[src/rtl/muldiv_unit.sv]
`default_nettype none
// ============================================================================
// muldiv_unit - iterative RV32 mul/div/rem (shift-add, restoring)  Rev 1.0
// ============================================================================
module muldiv_unit #(
  parameter int WIDTH = 32
) (
  input  logic             clk,
  input  logic             rst_n,
  input  logic             start,
  input  logic             flush,
  input  logic [3:0]       alusel,
  input  logic [WIDTH-1:0] a,
  input  logic [WIDTH-1:0] b,
  output logic             busy,
  output logic             done,
  output logic [WIDTH-1:0] result
);

  localparam logic [3:0]       C_SEL_MUL = 4'b1011;
  localparam logic [3:0]       C_SEL_DIV = 4'b1110;
  localparam logic [3:0]       C_SEL_REM = 4'b0010;
  localparam int               CW        = $clog2(WIDTH);
  localparam logic [CW-1:0]    C_LAST    = CW'(WIDTH - 1);
  localparam logic [WIDTH-1:0] C_MIN     = {1'b1, {(WIDTH-1){1'b0}}};

  typedef enum logic [1:0] {
    S_IDLE = 2'd0,
    S_MUL  = 2'd1,
    S_DIV  = 2'd2,
    S_DONE = 2'd3
  } state_t;

  state_t           r_state;
  logic             r_busy;
  logic             r_done;
  logic [CW-1:0]    r_cnt;
  logic [WIDTH-1:0] r_opa;     // multiplicand (shifted left) / dividend shifting into quotient
  logic [WIDTH-1:0] r_opb;     // multiplier (shifted right) / divisor magnitude
  logic [WIDTH-1:0] r_acc;     // product accumulator / partial remainder
  logic             r_rem_sel;
  logic             r_neg_q;
  logic             r_neg_r;

  logic             w_is_mul;
  logic             w_is_div;
  logic             w_is_rem;
  logic             w_accept;
  logic             w_div_zero;
  logic             w_div_ovf;
  logic [WIDTH-1:0] w_abs_a;
  logic [WIDTH-1:0] w_abs_b;
  logic [WIDTH-1:0] w_mul_sum;
  logic [WIDTH:0]   w_rem_sh;
  logic [WIDTH:0]   w_trial;
  logic             w_q_bit;
  logic [WIDTH-1:0] w_rem_next;
  logic [WIDTH-1:0] w_quo_next;
  logic [WIDTH-1:0] w_quo_signed;
  logic [WIDTH-1:0] w_rem_signed;

  assign w_is_mul   = (alusel == C_SEL_MUL);
  assign w_is_div   = (alusel == C_SEL_DIV);
  assign w_is_rem   = (alusel == C_SEL_REM);
  assign w_accept   = start & (w_is_mul | w_is_div | w_is_rem);
  assign w_div_zero = (b == '0);
  assign w_div_ovf  = (a == C_MIN) && (b == '1);
  assign w_abs_a    = a[WIDTH-1] ? (~a + 1'b1) : a;
  assign w_abs_b    = b[WIDTH-1] ? (~b + 1'b1) : b;

  assign w_mul_sum  = r_acc + (r_opb[0] ? r_opa : '0);

  // The trial subtraction is one bit wider so its borrow shows up as the sign bit.
  assign w_rem_sh     = {r_acc, r_opa[WIDTH-1]};
  assign w_trial      = w_rem_sh - {1'b0, r_opb};
  assign w_q_bit      = ~w_trial[WIDTH];
  assign w_rem_next   = w_q_bit ? w_trial[WIDTH-1:0] : w_rem_sh[WIDTH-1:0];
  assign w_quo_next   = {r_opa[WIDTH-2:0], w_q_bit};
  assign w_quo_signed = r_neg_q ? (~w_quo_next + 1'b1) : w_quo_next;
  assign w_rem_signed = r_neg_r ? (~w_rem_next + 1'b1) : w_rem_next;

  assign busy = r_busy;
  assign done = r_done;

  always_ff @(posedge clk) begin
    if (!rst_n) begin
      r_state   <= S_IDLE;
      r_busy    <= 1'b0;
      r_done    <= 1'b0;
      result    <= '0;
      r_cnt     <= '0;
      r_opa     <= '0;
      r_opb     <= '0;
      r_acc     <= '0;
      r_rem_sel <= 1'b0;
      r_neg_q   <= 1'b0;
      r_neg_r   <= 1'b0;
    end else if (flush) begin
      r_state <= S_IDLE;
      r_busy  <= 1'b0;
      r_done  <= 1'b0;
    end else begin
      case (r_state)
        S_IDLE: begin
          if (w_accept) begin
            r_cnt     <= '0;
            r_acc     <= '0;
            r_rem_sel <= w_is_rem;
            r_neg_q   <= a[WIDTH-1] ^ b[WIDTH-1];
            r_neg_r   <= a[WIDTH-1];
            if (w_is_mul) begin
              r_opa   <= a;
              r_opb   <= b;
              r_state <= S_MUL;
              r_busy  <= 1'b1;
            end else if (w_div_zero) begin
              r_opa   <= a;
              r_opb   <= b;
              result  <= w_is_rem ? a : '1;
              r_state <= S_DONE;
              r_done  <= 1'b1;
            end else if (w_div_ovf) begin
              r_opa   <= a;
              r_opb   <= b;
              result  <= w_is_rem ? '0 : C_MIN;
              r_state <= S_DONE;
              r_done  <= 1'b1;
            end else begin
              r_opa   <= w_abs_a;
              r_opb   <= w_abs_b;
              r_state <= S_DIV;
              r_busy  <= 1'b1;
            end
          end
        end
        S_MUL: begin
          r_acc <= w_mul_sum;
          r_opa <= r_opa << 1;
          r_opb <= r_opb >> 1;
          r_cnt <= r_cnt + 1'b1;
          if (r_cnt == C_LAST) begin
            result  <= w_mul_sum;
            r_state <= S_DONE;
            r_busy  <= 1'b0;
            r_done  <= 1'b1;
          end
        end
        S_DIV: begin
          r_acc <= w_rem_next;
          r_opa <= w_quo_next;
          r_cnt <= r_cnt + 1'b1;
          if (r_cnt == C_LAST) begin
            result  <= r_rem_sel ? w_rem_signed : w_quo_signed;
            r_state <= S_DONE;
            r_busy  <= 1'b0;
            r_done  <= 1'b1;
          end
        end
        S_DONE: begin
          r_state <= S_IDLE;
          r_done  <= 1'b0;
        end
        default: begin
          r_state <= S_IDLE;
          r_busy  <= 1'b0;
          r_done  <= 1'b0;
        end
      endcase
    end
  end

endmodule
`default_nettype wire
[config.mk]
export PLATFORM = asap7
export DESIGN_NAME = muldiv_unit
export DESIGN_NICKNAME = d
export VERILOG_FILES = /design/src/rtl/muldiv_unit.sv
export SDC_FILE = /design/constraint.sdc
export NUM_CORES = 1
export LEC_CHECK = 0
export ABC_AREA = 1
export BUFFER_PORTS_ARGS = -buffer_cell BUFx2_ASAP7_75t_R
export CAP_MARGIN = 25
export CORE_ASPECT_RATIO = 0.6
export CORE_UTILIZATION = 40
export CORNER = WC
export CTS_CLUSTER_DIAMETER = 5
export DETAILED_ROUTE_END_ITERATION = 10
export SYNTH_ARGS = -nofsm -noshare
export SYNTH_HDL_FRONTEND = slang
export SYNTH_SLANG_ARGS = --single-unit
export TNS_END_PERCENT = 30
[constraint.sdc]
# times in ps, capacitances in fF
create_clock -name clk -period 1150 [get_ports clk]
set_input_delay 172.5 -clock clk [delete_from_list [all_inputs] [get_ports clk]]
set_output_delay 172.5 -clock clk [all_outputs]
set_load 3 [all_outputs]
# Word level (Yosys, flattened, before mapping)
# Cells that the tools add are included.
dict set report word_totals {
  reg_bits 140
  in_bits 72
  out_inout_bits 34
  wordCells 110
}
dict set report op_classes {
  add_sub_neg 7
  n_eq_ne 17
  mux 48
  n_bitwise 11
  n_reduce_logical 16
}
# cell count
set ops {}
lappend ops {{32-bit 2-to-1 mux} 24}
lappend ops {{32-bit one-hot mux with 3 select lines} 3}
lappend ops {{32-bit by 1-bit adder with 32-bit output (second input constant)} 4}
lappend ops {{32-bit NOT} 4}
lappend ops {{32-bit equality test (second input constant)} 2}
lappend ops {{32-bit one-hot mux with 2 select lines} 1}
lappend ops {{33-bit by 32-bit subtractor with 33-bit output} 1}
lappend ops {{32-bit adder} 1}
lappend ops {{32-bit zero test} 1}
lappend ops {{1-bit 2-to-1 mux} 12}
lappend ops {{3-bit AND reduction} 4}
lappend ops {{5-bit one-hot mux with 2 select lines} 1}
lappend ops {{3-bit != test (second input constant)} 3}
lappend ops {{4-bit equality test (second input constant)} 2}
lappend ops {{2-bit != test (second input constant)} 4}
lappend ops {{7-bit AND reduction} 1}
lappend ops {{2-bit 2-to-1 mux} 3}
lappend ops {{2-bit one-hot mux with 3 select lines} 1}
lappend ops {{5-bit by 1-bit adder with 5-bit output (second input constant)} 1}
lappend ops {{5-bit equality test (second input constant)} 1}
lappend ops {{5-bit 2-to-1 mux} 1}
lappend ops {{5-bit AND reduction} 1}
lappend ops {{2-bit equality test (second input constant)} 2}
lappend ops {{4-bit by 2-bit equality test with 1-bit output (second input constant)} 1}
lappend ops {{15 further kinds} 20}

# Longest topological paths before layout
# Gate-level depths: netlist (run 1).
dict set report depth {
  depth_word 8
  ltp_mapped 25
  mapped_depth_nobuf 23
}

# Worst setup path after synthesis (run 1)
# OpenSTA, ideal clock, no wires.
dict set report synth_path {
  path_type {register -> register}
  startpoint {reg r_opb[0]}
  endpoint {reg result[26]}
  setup_ps 30.0
  t_arrival_ps 827.1
  t_required_ps 1120.0
  slack_ps 292.9
  stages_incl_launch_ff 24
  n_path_buf 2
  period_less_slack_ps 857.1
  cell_sequence {DFFHQNx1 BUFx2 NOR2x1 FAx1 INVx1 AOI21x1 OAI21x1 OAI21x1 NAND2x1 AOI21x1 OAI21x1 BUFx6f INVx2 OAI21x1 NAND2x1 NOR2x1 NAND2x1 NOR2x1 NAND2x1 OAI21x1 AND2x2 NOR2x1 OAI21x1 AOI21x1}
}
dict set report synth_via {
  elab_chain_len 8
  elab_cells_between_ends 15
  classes_between {add/sub (4); mux (8); bitwise (3)}
}
# item line_no
set synth_rtl {}
lappend synth_rtl {{start: declaration} 39} ;# logic [WIDTH-1:0] r_opb;
lappend synth_rtl {{start signal: assignment} 130} ;# r_opb <= w_abs_b;
lappend synth_rtl {{start signal: assignment} 139} ;# r_opb <= r_opb >> 1;
lappend synth_rtl {{33-bit by 32-bit subtractor with 33-bit output} 75} ;# assign w_trial = w_rem_sh - {1'b0, r_opb};
lappend synth_rtl {{32-bit 2-to-1 mux or 1-bit NOT (tied branches)} {77, 76}}
lappend synth_rtl {{32-bit NOT, on equally long branches} {80, 79}}
lappend synth_rtl {{32-bit by 1-bit adder with 32-bit output, on equally long branches} {80, 79}}
lappend synth_rtl {{32-bit 2-to-1 mux, on equally long branches} {80, 79}}
lappend synth_rtl {{32-bit 2-to-1 mux} 153} ;# result <= r_rem_sel ? w_rem_signed : w_quo_signed;
lappend synth_rtl {{32-bit 2-to-1 mux} 152} ;# if (r_cnt == C_LAST) begin
lappend synth_rtl {{32-bit one-hot mux with 3 select lines *} 103} ;# case (r_state)
lappend synth_rtl {{end signal: assignment} 119} ;# result <= w_is_rem ? a : '1;
lappend synth_rtl {{end signal: assignment} 125} ;# result <= w_is_rem ? '0 : C_MIN;
lappend synth_rtl {{end signal: assignment} 153}
lappend synth_rtl {{end: declaration} 17} ;# output logic [WIDTH-1:0] result
# Mark *: on every way between the ends. The rest lies on a longest branch, timed or not. The select of a mux whose other input is x is not followed.
# A chain may end at the register's enable or synchronous reset.

# Worst setup path in the final report (run 1)
dict set report layout_path {
  startpoint {reg r_opa[31]}
  endpoint {reg result[30]}
}
dict set report layout_via {
  elab_chain_len 8
  elab_cells_between_ends 12
  classes_between {add/sub (3); mux (6); bitwise (3)}
}
# item line_no
set layout_rtl {}
lappend layout_rtl {{start: declaration} 38} ;# logic [WIDTH-1:0] r_opa;
lappend layout_rtl {{start signal: assignment} 129} ;# r_opa <= w_abs_a;
lappend layout_rtl {{start signal: assignment} 138} ;# r_opa <= r_opa << 1;
lappend layout_rtl {{start signal: assignment} 150} ;# r_opa <= w_quo_next;
lappend layout_rtl {{33-bit by 32-bit subtractor with 33-bit output} 75}
lappend layout_rtl {{32-bit 2-to-1 mux or 1-bit NOT (tied branches)} {77, 76}}
lappend layout_rtl {{32-bit NOT, on equally long branches} {80, 79}}
lappend layout_rtl {{32-bit by 1-bit adder with 32-bit output, on equally long branches} {80, 79}}
lappend layout_rtl {{32-bit 2-to-1 mux, on equally long branches} {80, 79}}
lappend layout_rtl {{32-bit 2-to-1 mux *} 153}
lappend layout_rtl {{32-bit 2-to-1 mux *} 152}
lappend layout_rtl {{32-bit one-hot mux with 3 select lines *} 103}
# Marks and branches as above.

==> impl_metrics.json, run 1 <==
{
  "status": "finished clean",
  "finalWirelength_mm": 7.798,
  "critPathSlowestCell": "NAND2x2",
  "dp_hpwl_mm": 6.426,
  "synth_area_leaders": "DFFHQNx1 (15%), AOI21x1 (12%), AO21x1 (8.9%), NOR2x1 (8.6%), OAI21x1 (8.6%)",
  "io_buffers": 105,
  "fill_cells": 3596,
  "fin_tns_setup_ps": 0,
  "ys_dominant_reg_cell": "DFFHQNx1",
  "clock-root-buffer": "BUFx8",
  "avgSynthCellArea_um2": 0.1052,
  "power.share.clock_pct": 24.7,
  "synth_area_um2": 272.3,
  "num_io_pins": 106,
  "routedWlPerCell_um": 2.769,
  "antenna_cells": 0,
  "p_sw_mw": 0.3077,
  "vias": 22870,
  "fin_crit_sh_pct": 91.34,
  "path_buf_inv": 1,
  "rsz0062_at_grt": "false",
  "setup_viol": 0,
  "cts_hold_buffers": 0,
  "grt_max_degree": 47,
  "dieArea_um2": 792.7,
  "clock-sinks": 140,
  "die_height_um": 22.21,
  "p_comb_share_pct": 56.8,
  "die_w_um": 35.69,
  "ant_nets": 0,
  "crit_chain": "INVx1 -> NOR2x1 -> FAx1 -> OAI21x1 -> AOI21x1 -> NAND2x1 -> AOI21x1 -> OAI21x1 -> NAND3x2 -> NAND2x2 -> OAI21x1 -> NOR2x1 -> NAND2x1 -> NOR2x1 -> NAND2x1 -> OAI21x1 -> AND2x2 -> OAI21x1 -> NAND2x1 -> AOI21x1",
  "cts_setup_buffers": 0,
  "final_cell_mix": "INVx1 (343), AO21x1 (277), AOI21x1 (272)",
  "place.gp.congestion": 0.6772,
  "hp-class": "reg -> reg",
  "drt_first_iter_violations": 449,
  "drv_slew": 0,
  "cts_tree": "built",
  "final_common_cell": "INVx1",
  "fmax_mhz": 952.0,
  "synth_cell_type_count": 44,
  "ys_ff_latch": 140,
  "grt_pass1_vias": 19890,
  "path_clk_slew_ps": 21,
  "vias_per_cell": 8.120,
  "cp.arrival_ps": 1148,
  "synth_top_cell_by_area": "DFFHQNx1",
  "switching_share_pct": 45.68,
  "hold_viol": 0,
  "grt_overflow": 0,
  "endpoint_kind": "register",
  "synth_nets": 2663,
  "ctsResizeCount": 0,
  "ir_drop_uv": 1276,
  "cp_top_family": "simple AND/OR/NAND/NOR gates",
  "drv_cap": 0,
  "slew_headroom_pct": 17.89,
  "p_seq_share_pct": 18.5,
  "start_util_pct": 40.52,
  "htree_num_levels": 4,
  "fp-row-count": 74,
  "crit_fanout": 24,
  "clkLatencyLatePin_ps": 123,
  "drive_above_1_share_pct": 24.30,
  "ys_async_sr_fraction_pct": 0,
  "cp-start-kind": "register",
  "synth_warnings": 1,
  "fin_skew_ps": 12.45,
  "power.leakage_nw": 3833,
  "numCtsBuffers": 17,
  "yosysTopAreaCellShare_pct": 14.99,
  "cp_common_cell": "OAI21x1",
  "layout.nets": 2691,
  "finalCriticalPeriod_ps": 1050,
  "intPower_mw": 0.3621,
  "slowest_delay_ps": 111,
  "tightest_slew_ps": 262.8,
  "worst-setup-path-type": "reg -> reg",
  "synth-seq-area-share_pct": 14.99,
  "fin_cells": 2816,
  "crit_required_ps": 1248,
  "grt_first_pass_wirelength_mm": 11.40,
  "grt_use_total_pct": 11.73,
  "place_inst": 2784,
  "area_delta_synth_final_pct": 5.086,
  "route.detailed.drc": 0,
  "clockBufferDepth": 2,
  "netlist_instances": 2589,
  "power_density_mw_per_mm2": 2354,
  "drtPass1Iterations": 4,
  "coreArea_um2": 672.2
}
layer usage:
layer | track usage [%] | wire length [µm]
M5 | 1.415 | 126
M6 | 0 | 6
M7 | 0 | 0
M3 | 20.45 | 3255
M2 | 30.59 | 3311
M4 | 4.914 | 1097
cells by family (layout without fill, tap and decap cells):
logic type | count (synthesis) | in the layout | synth area share (%)
and+or+nand+nor | 895 | 895 | 30.13
DFF | 140 | 140 | 14.99
buffers and inverters | 487 | 528 | 9.551
adders and majority gates | 5 | 5 | 0.2944
AOI/OAI and AO/OA | 928 | 928 | 37.14
xor gates and xnor gates | 134 | 134 | 7.897
through the flow:
step	power [mW]	util (%)	hold slack [ps]	setup WS (ps)	area [µm²]
after global placement	0.5020	41.38	87.17	138.1	278.1
after global routing	0.6927	42.58	95.12	61.82	286.2
after detailed placement	0.5043	41.38	88.37	117.8	278.1
final	0.6737	42.58	88.04	99.56	286.2
after floorplan	0.4541	-	83.95	292.9	272.3
after CTS	0.6685	42.58	89.27	114.8	286.2
cell type report:
type | count | area, µm² | area share, %
Clock inverter | 11 | 1.327 | 0.4636
Inverter | 358 | 15.98 | 5.584
Tap cell | 186 | 5.424 | 1.895
Timing Repair Buffer | 138 | 10.37 | 3.622
Sequential cell | 140 | 40.85 | 14.27
Clock buffer | 21 | 6.736 | 2.354
Multi-Input combinational cell | 1962 | 205.5 | 71.81
power groups by stage:
stage	Sequential, mW	Combinational (mW)	Clock (mW)
2_1_floorplan	0.126	0.328	0
3_3_place_gp	0.128	0.374	0
3_5_place_dp	0.128	0.376	0
4_1_cts	0.125	0.377	0.167
5_1_grt	0.125	0.396	0.171
6_report	0.125	0.382	0.166
path summary, 6_finish.rpt:
path | start | to | slack, ps | depth (start not counted)
setup / recovery | r_opa[31] | result[30] | 100 | 20
hold / removal | r_cnt[1] | r_cnt[1] | 88 | 1
setup reg to reg | r_opa[31] | result[30] | 100 | 20
hold reg to reg | r_cnt[1] | r_cnt[1] | 88 | 1
sequential cells by signal, indices dropped and copies added, names as in the netlist:
name / cells
r_opb: 32
r_neg_r: 1
busy: 1
r_acc: 32
r_opa: 32
done: 1
result: 32
r_rem_sel: 1
r_state: 2
r_cnt: 5
r_neg_q: 1
synthesized netlist by cell type (2+ instances only):
library cell	number
OR3x1	27
OR4x1	4
AOI211x1	16
BUFx3	11
NOR2x1	269
AND3x2	6
XNOR2x2	16
OA211x2	14
BUFx4f	2
DFFHQNx1	140
OAI21x1	201
NAND3x2	2
NAND2x1	242
AO221x1	4
BUFx6f	7
MAJx2	3
FAx1	2
AOI22x1	7
AOI21x1	272
NAND3x1	10
AOI221x1	14
NOR2x2	12
NOR3x1	7
BUFx2	107
OAI22x1	6
XOR2x2	117
AND2x2	151
AND4x1	15
OA21x2	116
NAND2x2	5
INVx1	352
AO21x1	277
AND5x1	14
OR2x2	8
AND3x1	120
INVx2	5
No activity file was read; power rests on OpenSTA's default activity.
==> inputs of run 2 (changes only) <==
ABC_AREA = not set   (was 1)
CORE_ASPECT_RATIO = 0.5   (was 0.6)
==> run 2 against run 1 <==
  * Sequential share of layout area rose by 1.3 points
  * Clock power rose by 5%
  * Sequential power rose by 3%
  * Synthesized cell count is 14% lower
  * Final cell count decreased by 16%
  * Maximum frequency is 6.0% lower
  * Clock skew is 3.4 ps lower
  * Final area fell by 8.1%
  * Non-clock buffer count rose by 25
  * First-iteration DRC count up 28%
  * Setup slack got worse by 67 ps
  * Worst hold slack better by 12 ps
  * Highest routed layer is now M5
==> impl_metrics.json, run 2 <==
{
  "power.leakage_nw": 3743,
  "synth_top_cell_by_area": "DFFHQNx1",
  "ys_dominant_reg_cell": "DFFHQNx1",
  "fin_area_um2": 263.0,
  "tightest_slew_ps": 258.6,
  "crit_required_ps": 1233,
  "synth_area_um2": 254.7,
  "fin_tns_setup_ps": 0,
  "pre_cts_ws_ps": 26.42,
  "final_common_cell": "OA21x2",
  "clock-root-buffer": "BUFx8",
  "ctsResizeCount": 0,
  "drive_above_1_share_pct": 47.15,
  "layout.nets": 2252,
  "slew_headroom_pct": 19.19,
  "hold_viol": 0,
  "vias": 21030,
  "worst-setup-path-type": "reg -> reg",
  "placed_area_um2": 254.7,
  "fmax_mhz": 894.9,
  "rr_worst_depth": 18,
  "min-delay-start": "result[30]",
  "grt_max_degree": 74,
  "synth_nets": 2308,
  "hold_depth": 1,
  "ant_nets": 0,
  "critPathSlowestCell": "AND4x1",
  "fin_skew_ps": 9.051,
  "grt_overflow": 0,
  "post-route-util_pct": 42.05,
  "clockBufferDepth": 2,
  "crit_chain": "INVx1 -> AND2x2 -> FAx1 -> MAJx2 -> OA21x2 -> AOI211x1 -> OR3x1 -> BUFx2 -> AOI21x1 -> OR3x1 -> BUFx2 -> AND4x1 -> AND5x1 -> AO21x1 -> XNOR2x2 -> AO21x1 -> AO21x1 -> AOI221x1",
  "slowest_delay_ps": 144,
  "netlist_instances": 2234,
  "synth_cell_type_count": 41,
  "numCtsBuffers": 17,
  "start_util_pct": 40.72,
  "cp.arrival_ps": 1200,
  "crit_fanout": 31,
  "ys_async_sr_fraction_pct": 0,
  "endpoint_kind": "register",
  "antenna_cells": 0,
  "num_io_pins": 106,
  "place.gp.congestion": 0.6267,
  "cp_common_cell": "AO21x1",
  "reg2reg_to": "result[24]",
  "cts_hold_buffers": 0,
  "rsz0062_at_grt": "false",
  "yosysTopAreaCellShare_pct": 16.03,
  "avgSynthCellArea_um2": 0.1140,
  "clkLatencyLatePin_ps": 118,
  "dp_hpwl_mm": 5.767,
  "cts_setup_buffers": 0,
  "setup_ws_ps": 32.53,
  "io_buffers": 105,
  "area_delta_synth_final_pct": 3.262,
  "fp-row-count": 65,
  "drtPass1Iterations": 4,
  "yosys-top-cells-count": "BUFx2 (236), OA21x2 (199), AO21x1 (193), XNOR2x2 (163), NAND2x1 (152)",
  "clock-sinks": 140,
  "hp-class": "reg -> reg",
  "synth_warnings": 1,
  "dieArea_um2": 747.9,
  "finalWirelength_mm": 7.415,
  "power_density_mw_per_mm2": 2239,
  "die_w_um": 37.69,
  "routedWlPerCell_um": 3.150,
  "cp-start-kind": "register",
  "finalCriticalPeriod_ps": 1117,
  "r2r_start": "r_opb[0]",
  "fill_cells": 3274,
  "status": "finished clean",
  "synth_area_leaders": "DFFHQNx1 (16%), XNOR2x2 (10%), OA21x2 (8.0%), OA211x2 (6.9%), BUFx2 (6.8%)",
  "setup_viol": 0,
  "yosysMostFrequentCell": "BUFx2",
  "grt_pass1_vias": 17350,
  "synth-seq-area-share_pct": 16.03,
  "htree_num_levels": 4,
  "drv_slew": 0,
  "ir_drop_uv": 1304,
  "route.detailed.drc": 0,
  "grt_use_total_pct": 11.59,
  "grt_first_pass_wirelength_mm": 10.53,
  "final_cell_mix": "OA21x2 (199), AO21x1 (193), XNOR2x2 (163)",
  "vias_per_cell": 8.932,
  "ys_ff_latch": 140,
  "drv_cap": 0,
  "path_clk_slew_ps": 20,
  "hold-path-endpoint": "result[30]",
  "r2r_slack_ps": 33,
  "fin_crit_sh_pct": 97.17,
  "die_height_um": 19.84,
  "coreArea_um2": 625.5,
  "cts_tree": "built",
  "drt_first_iter_violations": 573
}
-- run 2: kinds of logic (layout without fill, tap and decap cells) --
family / count (synthesis) / count (layout) / synth area share (%)
fa+ha+maj: 38 / 38 / 2.015
xor+xnor: 222 / 222 / 13.98
simple gates: 732 / 732 / 26.30
buf+inv: 363 / 320 / 8.970
compound gates: 739 / 739 / 32.71
flops: 140 / 140 / 16.03
-- run 2: stage by stage --
step	hold WS [ps]	power, mW	instances
6_report	99.76	0.5890	2354
5_1_grt	103.5	0.6034	2354
4_1_cts	100.3	0.5855	2354
3_5_place_dp	97.20	0.4134	2322
3_3_place_gp	99.56	0.4122	2322
2_1_floorplan	86.09	0.3759	2234
-- run 2: how the worst max path moves through the flow --
stage,start,endpoint,cells after the start
after floorplan,r_opb[0],r_acc[28],24
after global placement,b[3],r_opa[2],15
after detailed placement,b[3],r_opa[7],15
after CTS,r_opb[0],result[24],18
after global routing,r_opb[0],result[24],18
final,r_opb[0],result[24],18
-- run 2: cell type report --
cell class	instances	area (µm²)	share of cell area, %
flip-flops and latches	140	40.90	15.55
well taps	163	4.753	1.807
clock buffers	29	8.063	3.065
inverters	125	5.468	2.079
multi-input cells	1731	191.0	72.63
clock inverters	3	0.2624	0.09978
repair buffers	163	12.54	4.767
-- run 2: power breakdown --
group / internal [mW] / switching (mW)
Combinational: 0.138 / 0.144
Clock: 0.118 / 0.0567
Sequential: 0.120 / 0.00856
Total: 0.376 / 0.209
-- run 2: worst max-delay path, delay by kind of cell (launching register included) --
family,cells,cell delay [ps]
AND/OR/NAND/NOR,5,383
AO/OA/AOI/OAI,7,260
buffers and inverters,3,174
adder cells (fa/ha/maj),2,103
flip-flops,1,94
XOR/XNOR,1,54
-- run 2: layer usage --
layer  vias to the layer above  wire [µm]  track usage (%)
M7                           -          0                0
M6                           0          0                0
M5                           0        124            1.574
M4                         130       1033            4.579
M3                        1531       3055            19.82
M2                       11620       3201            30.62
M1                        7744          -                -
==> inputs of run 3 (changes only) <==
BUFFER_PORTS_ARGS = not set   (was -buffer_cell BUFx2_ASAP7_75t_R)
DONT_BUFFER_PORTS = 1   (was not set)
clock period = 1264 ps   (was 1150 ps; I/O delays follow)
==> run 3 against run 2 <==
  * The run now ends with max-slew violations unresolved
  * Final cell count is 5.6% lower
  * Highest routed layer unchanged
  * Critical endpoint is now result[5]
  * Final area down 4.0%
  * Flip-flop and latch count did not move
  * Non-clock buffer count shrank 129
  * Global-route usage is 0.25 points lower
  * Largest power group unchanged
==> impl_metrics.json, run 3 (synthesis results as in run 2) <==
{
  "status": "finished, violations left",
  "failed_checks": "max-slew violations",
  "cp-start-kind": "register",
  "vias_per_cell": 9.101,
  "crit_required_ps": 1368,
  "setup_viol": 0,
  "die_w_um": 37.69,
  "antenna_cells": 0,
  "grt_first_pass_wirelength_mm": 10.32,
  "tightest_slew_ps": 396.4,
  "ctsResizeCount": 0,
  "fp-row-count": 65,
  "drv_slew": 53,
  "power_density_mw_per_mm2": 2039,
  "pre_cts_ws_ps": 98.59,
  "io_buffers": 0,
  "finalCriticalPeriod_ps": 1110,
  "drv_cap": 0,
  "clock-sinks": 140,
  "drt_first_iter_violations": 584,
  "clock-root-buffer": "BUFx8",
  "fill_cells": 3202,
  "rsz0062_at_grt": "false",
  "cp.arrival_ps": 1214,
  "place.gp.congestion": 0.6135,
  "ant_nets": 0,
  "fin_crit_sh_pct": 87.84,
  "die_height_um": 19.84,
  "top_usage_layer": "M2",
  "area_delta_synth_final_pct": -0.8417,
  "grt_max_degree": 136,
  "numCtsBuffers": 17,
  "hold-worst-slack_ps": 97.91,
  "fin_skew_ps": 9.437,
  "dieArea_um2": 747.9,
  "vias": 20230,
  "num_io_pins": 106,
  "start_util_pct": 40.72,
  "grtUsagem2_pct": 28.89,
  "grt_overflow": 0,
  "coreArea_um2": 625.5,
  "cts_tree": "built",
  "clkLatencyLatePin_ps": 119,
  "fin_tns_setup_ps": 0,
  "cts_setup_buffers": 0,
  "endpoint_kind": "register",
  "final_cell_mix": "OA21x2 (199), AO21x1 (193), XNOR2x2 (163)",
  "path_clk_slew_ps": 20,
  "finalWirelength_mm": 7.235,
  "setup_ws_ps": 153.7,
  "grt_use_total_pct": 11.34,
  "layout.nets": 2123,
  "hp-class": "reg -> reg",
  "hold_viol": 0,
  "clockBufferDepth": 2,
  "post-route-util_pct": 40.38,
  "gr-usage-m4_pct": 5.980,
  "htree_num_levels": 4,
  "crit_fanout": 21,
  "route.detailed.drc": 0,
  "grt_pass1_vias": 16900,
  "slew_headroom_pct": -23.87,
  "power.leakage_nw": 3538,
  "drive_above_1_share_pct": 43.79,
  "drtPass1Iterations": 4,
  "final_common_cell": "OA21x2",
  "grtUsagem3_pct": 18.87,
  "ir_drop_uv": 1336,
  "worst-setup-path-type": "reg -> reg",
  "fmax_mhz": 900.7,
  "cts_hold_buffers": 0,
  "routedWlPerCell_um": 3.255,
  "dp_hpwl_mm": 5.616
}
==> run 3: changes by cell type in the layout (fill, tap and decap cells not counted) <==
cell,delta
BUFx4f,-2
BUFx2,-122
BUFx6f,-2
BUFx24,-1
BUFx4,-1
BUFx3,+2
BUFx5,-3
BUFx10,-1
INVx6,-1
==> run 3: per-stage QoR <==
stage,power (mW),instances,cell area [µm²]
floorplan,0.3423,2234,254.7
global placement,0.3662,2193,245.0
detailed placement,0.3674,2193,245.0
CTS,0.5122,2223,252.6
global route,0.5279,2223,252.6
finish,0.5150,2223,252.6
==> run 3: cell type report <==
type,instances,area (µm²),share of cell area (%)
tap,163,4.753,1.882
clock buffer,28,7.407,2.933
timing repair buffer,34,2.858,1.131
sequential,140,40.90,16.19
multi-input combinational,1731,191.0,75.64
clock inverter,2,0.1458,0.05773
inverter,125,5.468,2.165
==> run 3: per-layer routing <==
layer	wire [µm]	vias up	part of all wire (%)
M1	-	7483	-
M2	3066	11260	42
M3	2899	1357	40
M4	1093	133	15
M5	176	0	2.4
M6	0	0	0
M7	0	-	0
==> run 3: worst paths after layout <==
check	startpoint	slack, ps	cells after the start	endpoint
min	result[30]	98	1	result[30]
max reg2reg	r_acc[4]	154	15	result[5]
min reg2reg	result[30]	98	1	result[30]
max	r_acc[4]	154	15	result[5]
==> run 3: power breakdown <==
group          switching (mW)  internal [mW]  leakage [nW]
sequential            0.00815          0.109           360
combinational           0.125          0.123          3020
clock                  0.0493         0.0976           161
total                   0.182          0.329          3540
==> run 3: worst max-delay path, stage by stage (launching register included) <==
cell and delay, ps:
DFFHQNx1 150, INVx1 76, OA211x2 73, OA21x2 39, AOI211x1 40, OR3x1 46
AO21x1 58, AO21x1 97, BUFx3 83, AND2x2 87, AO21x1 65, AO31x2 49
XNOR2x2 61, OA211x2 49, OR4x1 58, OA211x2 55
